**src/rtl/mod_counter_pkg.sv**
```systemverilog
// Shared types and defaults for the mod_counter block.
package mod_counter_pkg;

  localparam int unsigned COUNTER_WIDTH_DEFAULT = 5;

  typedef logic [COUNTER_WIDTH_DEFAULT-1:0] count_t;

endpackage

```
**src/rtl/mod_counter_if.sv**
```systemverilog
// Count output bus of mod_counter; master drives, slave observes.
interface mod_counter_if
  import mod_counter_pkg::*;
#(
  parameter int unsigned WIDTH = COUNTER_WIDTH_DEFAULT
);

  logic [WIDTH-1:0] c;

  modport master (output c);
  modport slave  (input  c);

endinterface

```
**src/rtl/mod_counter_next.sv**
```systemverilog
// Combinational next-count logic: wraps to zero after the terminal value.
module mod_counter_next #(
  parameter int unsigned WIDTH     = 5,
  parameter int unsigned MAX_COUNT = (1 << WIDTH) - 1
) (
  input  logic [WIDTH-1:0] c,
  output logic [WIDTH-1:0] c_next,
  output logic             tc
);

  localparam logic [WIDTH-1:0] MaxVal = WIDTH'(MAX_COUNT);

  always_comb begin
    tc     = (c == MaxVal);
    c_next = tc ? '0 : c + WIDTH'(1);
  end

endmodule

```
**src/rtl/mod_counter.sv**
```systemverilog
// Free-running modulo-(MAX_COUNT+1) up-counter with registered output and async clear.
module mod_counter
  import mod_counter_pkg::*;
#(
  parameter int unsigned WIDTH     = COUNTER_WIDTH_DEFAULT,
  parameter int unsigned MAX_COUNT = (1 << WIDTH) - 1
) (
  input logic            clk,
  input logic            rst,
  mod_counter_if.master  cnt
);

  if (MAX_COUNT < 1 || MAX_COUNT > (1 << WIDTH) - 1) begin : g_bad_max
    $error("mod_counter: MAX_COUNT out of range for WIDTH");
  end

  logic [WIDTH-1:0] c_q;
  logic [WIDTH-1:0] c_d;
  logic             unused_tc;

  mod_counter_next #(
    .WIDTH     (WIDTH),
    .MAX_COUNT (MAX_COUNT)
  ) u_next (
    .c      (c_q),
    .c_next (c_d),
    .tc     (unused_tc)
  );

  always_ff @(posedge clk or posedge rst) begin
    if (rst) begin
      c_q <= '0;
    end else begin
      c_q <= c_d;
    end
  end

  assign cnt.c = c_q;

endmodule

```
**src/flat_wrapper.sv**
```systemverilog
// flat-port wrapper written by rule: the top's interface ports become plain ports
module mod_counter_flat import mod_counter_pkg::*;
#(
  parameter int unsigned WIDTH     = COUNTER_WIDTH_DEFAULT,
  parameter int unsigned MAX_COUNT = (1 << WIDTH) - 1
)
  (clk, rst, cnt_c);
  mod_counter_if #(.WIDTH(WIDTH)) cnt_i ();
  input logic clk;
  input logic rst;
  output wire logic [$bits(cnt_i.c)-1:0] cnt_c;
  assign cnt_c = cnt_i.c;
  mod_counter #(.WIDTH(WIDTH), .MAX_COUNT(MAX_COUNT)) u_core (.clk(clk), .rst(rst), .cnt(cnt_i));
endmodule
```
**config.mk**
```make
export PLATFORM = asap7
export DESIGN_NAME = mod_counter_flat
export DESIGN_NICKNAME = d
export VERILOG_FILES = /design/src/rtl/mod_counter_pkg.sv /design/src/rtl/mod_counter_if.sv /design/src/rtl/mod_counter_next.sv /design/src/rtl/mod_counter.sv /design/src/flat_wrapper.sv
export SDC_FILE = /design/constraint.sdc
export NUM_CORES = 1
export LEC_CHECK = 0
export BUFFER_PORTS_ARGS = -buffer_cell BUFx2_ASAP7_75t_R
export CORE_AREA = 1 1 5.1 5.3
export CORNER = BC
export CTS_BUF_LIST = BUFx16f_ASAP7_75t_R
export DETAILED_ROUTE_END_ITERATION = 10
export DIE_AREA = 0 0 6.1 6.3
export GPL_TIMING_DRIVEN = 0
export PLACE_DENSITY = 0.49
export SLEW_MARGIN = 10
export SYNTH_ARGS = -nofsm -noshare
export SYNTH_HDL_FRONTEND = slang
export SYNTH_HIERARCHICAL = 1
export SYNTH_MINIMUM_KEEP_SIZE = 0
export SYNTH_SLANG_ARGS = --single-unit
export TNS_END_PERCENT = 50
```
**constraint.sdc**
```tcl
# times in ps, capacitances in fF
create_clock -name clk -period 115 [get_ports clk]
set_clock_uncertainty 5 [all_clocks]
set_input_delay 34.5 -clock clk [delete_from_list [all_inputs] [get_ports clk]]
set_output_delay 34.5 -clock clk [all_outputs]
set_load 0.5 [all_outputs]
```
==> metrics, run 1 <==
num rows=15; area of the multi-input gates=1.04 um^2; most frequent cells in the layout=8 x BUFx3, 6 x INVx3, 5 x DFFASRHQNx1, 5 x TIEHIx1; achievable frequency=7680 MHz; final slew viol count=0; Setup Viol. Count Final=9; die width=6.10 um; VDD IR max=0.0233 V; sw power=53.0 uW; Die Y=6.30 um; Setup crit start=u_core/cnt.c[0]$_DFF_PP0_; final wirelength=65 um; Comb pwr share=1.3%; Setup crit end kind=output pin; dpl ws=-2.67 ps; vias in the first global route=236; Internal Power=285 uW; Clock Pin Slew Worst Setup and Hold Paths=5 ps; hpwl dp=44.6 um; setup TNS=-108 ps; violated checks=negative setup slack; sequential share of power=13.6%; grt ovf=0; initial DRC count=0; sw frac=15.7%; largest net degree at the start of global routing=6; worst r2r src=u_core/cnt.c[3]$_DFF_PP0_; worst-path fanout max=2; DRC violations left=0; Top Family by Delay on Critical Path=flip-flops; Via density=3.54; Least-Margin Pin Slew=24.7 ps; commonest non-fill, non-tap cell in the layout=BUFx3; Hold Buf Count CTS=0; status=finished with violations; FF+latch area=1.90 um^2; layout cell share with drive strength beyond 1=65.0%; Placer Congestion=0.457; Power Density=50300 nW/um^2; final cycle utilization of the critical path=113%; Longest Clk Path Bufs=2; Starting Density=20.7%; post-route cell area=6.72 um^2; Critical Path Start Type=flop; Tmin final=130 ps; CP Cell Sequence=INVx3, BUFx3; vias=248; fin nets=43; Pre-antenna DRT Iters=1; R2R Setup Slk=-14 ps; P_leak=4.87 nW; Placeable Area=16.4 um^2; worst skew pair latency=26 ps; RSZ-0062 raised after global routing=true; port bufs=6; final worst slack=-15.3 ps; Synthesis Warnings=34; global-route wire length before repair=109 um; Syn Area/Cell=0.170 um^2; clk sinks=5; Root Buffer=BUFx16f; CTS HTree Levels=1; Critical path buffers and inverters=2; Gate Count Post-Synth=20; Fin. Hold Viols=0; CP max-delay cell=DFFASRHQNx1; # fillers=81; WL/cell=0.929 um; Clock power frac=85.2%; Setup CP Type=flop to output pin; Synth Cell Area=3.40 um^2; Max stage delay on crit path=43 ps; CTS tree=done; critical path required time=76 ps; HP Class=primary input to async pin; slew margin rel.=92.3%; top-level I/O count=7; Die ar.=38.4 um^2; post-layout util=41.0%; Diodes inserted=0; WP data arrival=91 ps; Max-cap violations=0; max FFs per register=5; gr usage total=2.58%; Post-DP Area=4.88 um^2; Num CTS Buffers=3; area grow syn2layout=97.9%; antenna-violating nets left=0
-- worst paths after layout --
| kind | depth (start not counted) | end |
|---|---|---|
| max | 2 | cnt_c[0] |
| min | 2 | u_core/cnt.c[4]$_DFF_PP0_ |
| max reg2reg | 4 | u_core/cnt.c[4]$_DFF_PP0_ |
| min reg2reg | 3 | u_core/cnt.c[0]$_DFF_PP0_ |
| max in group asynchronous | 2 | u_core/cnt.c[3]$_DFF_PP0_ |
| min in group clk | 3 | u_core/cnt.c[0]$_DFF_PP0_ |
-- power groups by stage --
stage	Clock [mW]	Combinational, mW	Sequential [mW]
after floorplan	0	0.00282	0.0464
after CTS	0.290	0.00411	0.0459
after detailed placement	0	0.00411	0.0464
final	0.288	0.00426	0.0459
after global routing	0.295	0.00452	0.0459
after global placement	0	0.00408	0.0464
-- worst reg2reg max path, delay by kind of cell (launching register included) --
kind / cells / stage delay, ps
DFF: 1 / 44
and+or+nand+nor: 1 / 28
buffers and inverters: 2 / 22
xor gates and xnor gates: 1 / 16
-- metal layers --
layer | wire [um] | vias to the layer above | global-route usage (%)
M5 | 7 | 0 | 3.05
M7 | 0 | - | 0
M3 | 34 | 16 | 4.88
M6 | 0 | 0 | 0
M1 | - | 86 | -
M2 | 19 | 137 | 3.91
M4 | 4 | 9 | 0.917
-- final cells by class --
cell class	instances	share of cell area, %
clock buffers	3	14.3
clock inverters	1	0.651
inverters	7	7.16
multi-input cells	7	15.4
flip-flops and latches	5	28.2
well taps	30	13.0
tie cells	5	3.25
repair buffers	12	18.0
-- metrics by stage --
| step | hold slack, ps | power, mW | instances |
|---|---|---|---|
| final | 2.91 | 0.338 | 70 |
| after CTS | 3.11 | 0.340 | 70 |
| after global routing | 2.36 | 0.346 | 70 |
| after global placement | 30.7 | 0.0505 | 60 |
| after detailed placement | 31.0 | 0.0505 | 60 |
| after floorplan | 15.9 | 0.0492 | 24 |
-- what timing repair did --
action	in CTS	in global routing
pin swaps	1	1
resized for setup	8	2
endpoints found under the setup margin	6	9
setup buffers	6	0
Note: power is estimated with default switching activity, not from simulation.
==> run 2, diff against run 1 <==
PLACE_DENSITY = unset   (was 0.49)
RECOVER_POWER = 100   (was unset)
==> metrics, run 2 (synthesis gave the netlist of run 1 again) <==
status=finished with violations; violated checks=negative setup slack; gr usage total=2.58% (about the same); Num CTS Buffers=3 (unchanged); Root Buffer=BUFx16f; Fin. Hold Viols=0 (unchanged); CTS tree=done; # fillers=94 (+16%); Reg2Reg Depth=4 (unchanged); area grow syn2layout=95.3%; initial DRC count=0 (unchanged); Least-Margin Pin Slew=31.4 ps (+6.74 ps); final worst slack=-14.8 ps (+0.476 ps); worst r2r src=u_core/cnt.c[1]$_DFF_PP0_; achievable frequency=7700 MHz (+0.37%); P_leak=4.63 nW (-5.0%); vias in the first global route=280 (+19%); Max stage delay on crit path=43 ps (about the same); global-route wire length before repair=111 um (+1.8%); die width=6.10 um (unchanged); post-layout util=40.4% (-0.53 points); area of the multi-input gates=0.977 um^2 (-5.6%); vias=248 (unchanged); port bufs=6 (unchanged); worst skew pair latency=26 ps (about the same); HP Class=primary input to async pin; CP max-delay cell=DFFASRHQNx1; Diodes inserted=0 (unchanged); Critical Path Start Type=flop; largest net degree at the start of global routing=6 (unchanged); final cycle utilization of the critical path=113% (-0.41 points); setup TNS=-112 ps (-3.78 ps); antenna-violating nets left=0 (unchanged); FF+latch area=1.90 um^2 (unchanged); worst-path fanout max=2 (unchanged); top-level I/O count=7 (unchanged); grt ovf=0 (unchanged); Starting Density=20.7% (unchanged); Via density=3.44 (-2.8%); Setup Viol. Count Final=9 (unchanged); fin nets=45 (+4.7%); Max-cap violations=0 (unchanged); Top Family by Delay on Critical Path=flip-flops; CP Cell Sequence=INVx3, BUFx3; Placer Congestion=0.478 (+4.6%); Longest Clk Path Bufs=2 (unchanged); hpwl dp=40.3 um (-9.6%); most frequent cells in the layout=13 x BUFx3, 5 x INVx3, 5 x DFFASRHQNx1, 5 x TIEHIx1; critical path required time=76 ps (about the same); commonest non-fill, non-tap cell in the layout=BUFx3; VDD IR max=0.00944 V (-59%); Critical path buffers and inverters=2 (unchanged); num rows=15 (unchanged); max FFs per register=5 (unchanged); Pre-antenna DRT Iters=1 (unchanged); worst r2r dst=u_core/cnt.c[4]$_DFF_PP0_; Setup CP Type=flop to output pin; instance count on the critical path=2 (unchanged); Placeable Area=16.4 um^2 (unchanged); Clock Pin Slew Worst Setup and Hold Paths=5 ps (about the same); clk sinks=5 (unchanged); WP data arrival=90 ps (about the same); RSZ-0062 raised after global routing=true; slew margin rel.=90.2% (-2.1 points); Tmin final=130 ps (-0.476 ps); final slew viol count=0 (unchanged); Setup crit end kind=output pin; WL/cell=0.917 um (-1.3%); Die Y=6.30 um (unchanged); DRC violations left=0 (unchanged); R2R Setup Slk=-14 ps (about the same); final wirelength=66 um (+1.5%); layout cell share with drive strength beyond 1=61.9% (-3.1 points); Power Density=50800 nW/um^2 (+0.91%); CTS HTree Levels=1 (unchanged); Hold Buf Count CTS=0 (unchanged); Die ar.=38.4 um^2 (unchanged)
==> run 2: cell types whose count changed in the layout (fill, tap and decap cells not counted) <==
cell	delta
BUFx3	+5
NAND2x2	-1
BUFx6f	-3
INVx3	-1
INVx1	+1
NAND2x1	+1
==> run 2: layout make-up <==
type	instances	share of cell area (%)
clock buffer	3	14.5
timing repair buffer	14	18.2
tie	5	3.30
clock inverter	1	0.659
tap	30	13.2
multi-input combinational	7	14.7
inverter	7	6.81
sequential	5	28.6
==> run 2: per-stage QoR <==
stage               power [mW]  hold WS, ps  area [um^2]  setup slack [ps]  instances
floorplan               0.0492         15.9         3.57            -0.199         24
global placement        0.0505         31.2         4.88             -2.27         60
detailed placement      0.0506         31.8         4.88             -2.95         60
CTS                      0.339         3.67         6.66             -14.6         72
global route             0.341         10.2         6.63             -16.7         72
finish                   0.337         8.93         6.63             -14.8         72
==> run 2: worst max-delay path by stage <==
| stage | startpoint | to | slack (ps) |
|---|---|---|---|
| detailed placement | u_core/cnt.c[0]$_DFF_PP0_ | u_core/cnt.c[4]$_DFF_PP0_ | -3 |
| global placement | u_core/cnt.c[1]$_DFF_PP0_ | u_core/cnt.c[4]$_DFF_PP0_ | -2 |
| CTS | u_core/cnt.c[0]$_DFF_PP0_ | cnt_c[0] | -15 |
| floorplan | u_core/cnt.c[1]$_DFF_PP0_ | u_core/cnt.c[4]$_DFF_PP0_ | -0.2 |
| global route | u_core/cnt.c[0]$_DFF_PP0_ | u_core/cnt.c[4]$_DFF_PP0_ | -17 |
| finish | u_core/cnt.c[0]$_DFF_PP0_ | cnt_c[0] | -15 |
==> run 2: worst reg2reg max path, stage delays in order (launching register included) <==
cell         delay, ps
DFFASRHQNx1         43
INVx3                8
BUFx3               15
AND4x2              28
XOR2x1              16
==> run 2: what timing repair did <==
action,in CTS,in global routing
gates resized for setup,5,0
endpoints found under the setup margin,6,9
setup buffers,8,0
==> run 2: metal layers <==
metal | routed length [um] | GRT usage, % | up-vias
M1 | - | - | 90
M4 | 7 | 2.18 | 7
M3 | 31 | 4.56 | 14
M2 | 22 | 4.24 | 137
M7 | 0 | 0 | -
M5 | 4 | 1.96 | 0
M6 | 0 | 0 | 0
==> run 2: where the power goes <==
| group | switching (mW) | internal [mW] | total [mW] |
|---|---|---|---|
| sequential | 0 | 0.0459 | 0.0459 |
| clock | 0.0488 | 0.238 | 0.287 |
| combinational | 0.00298 | 0.000694 | 0.00368 |
| total | 0.0518 | 0.285 | 0.337 |
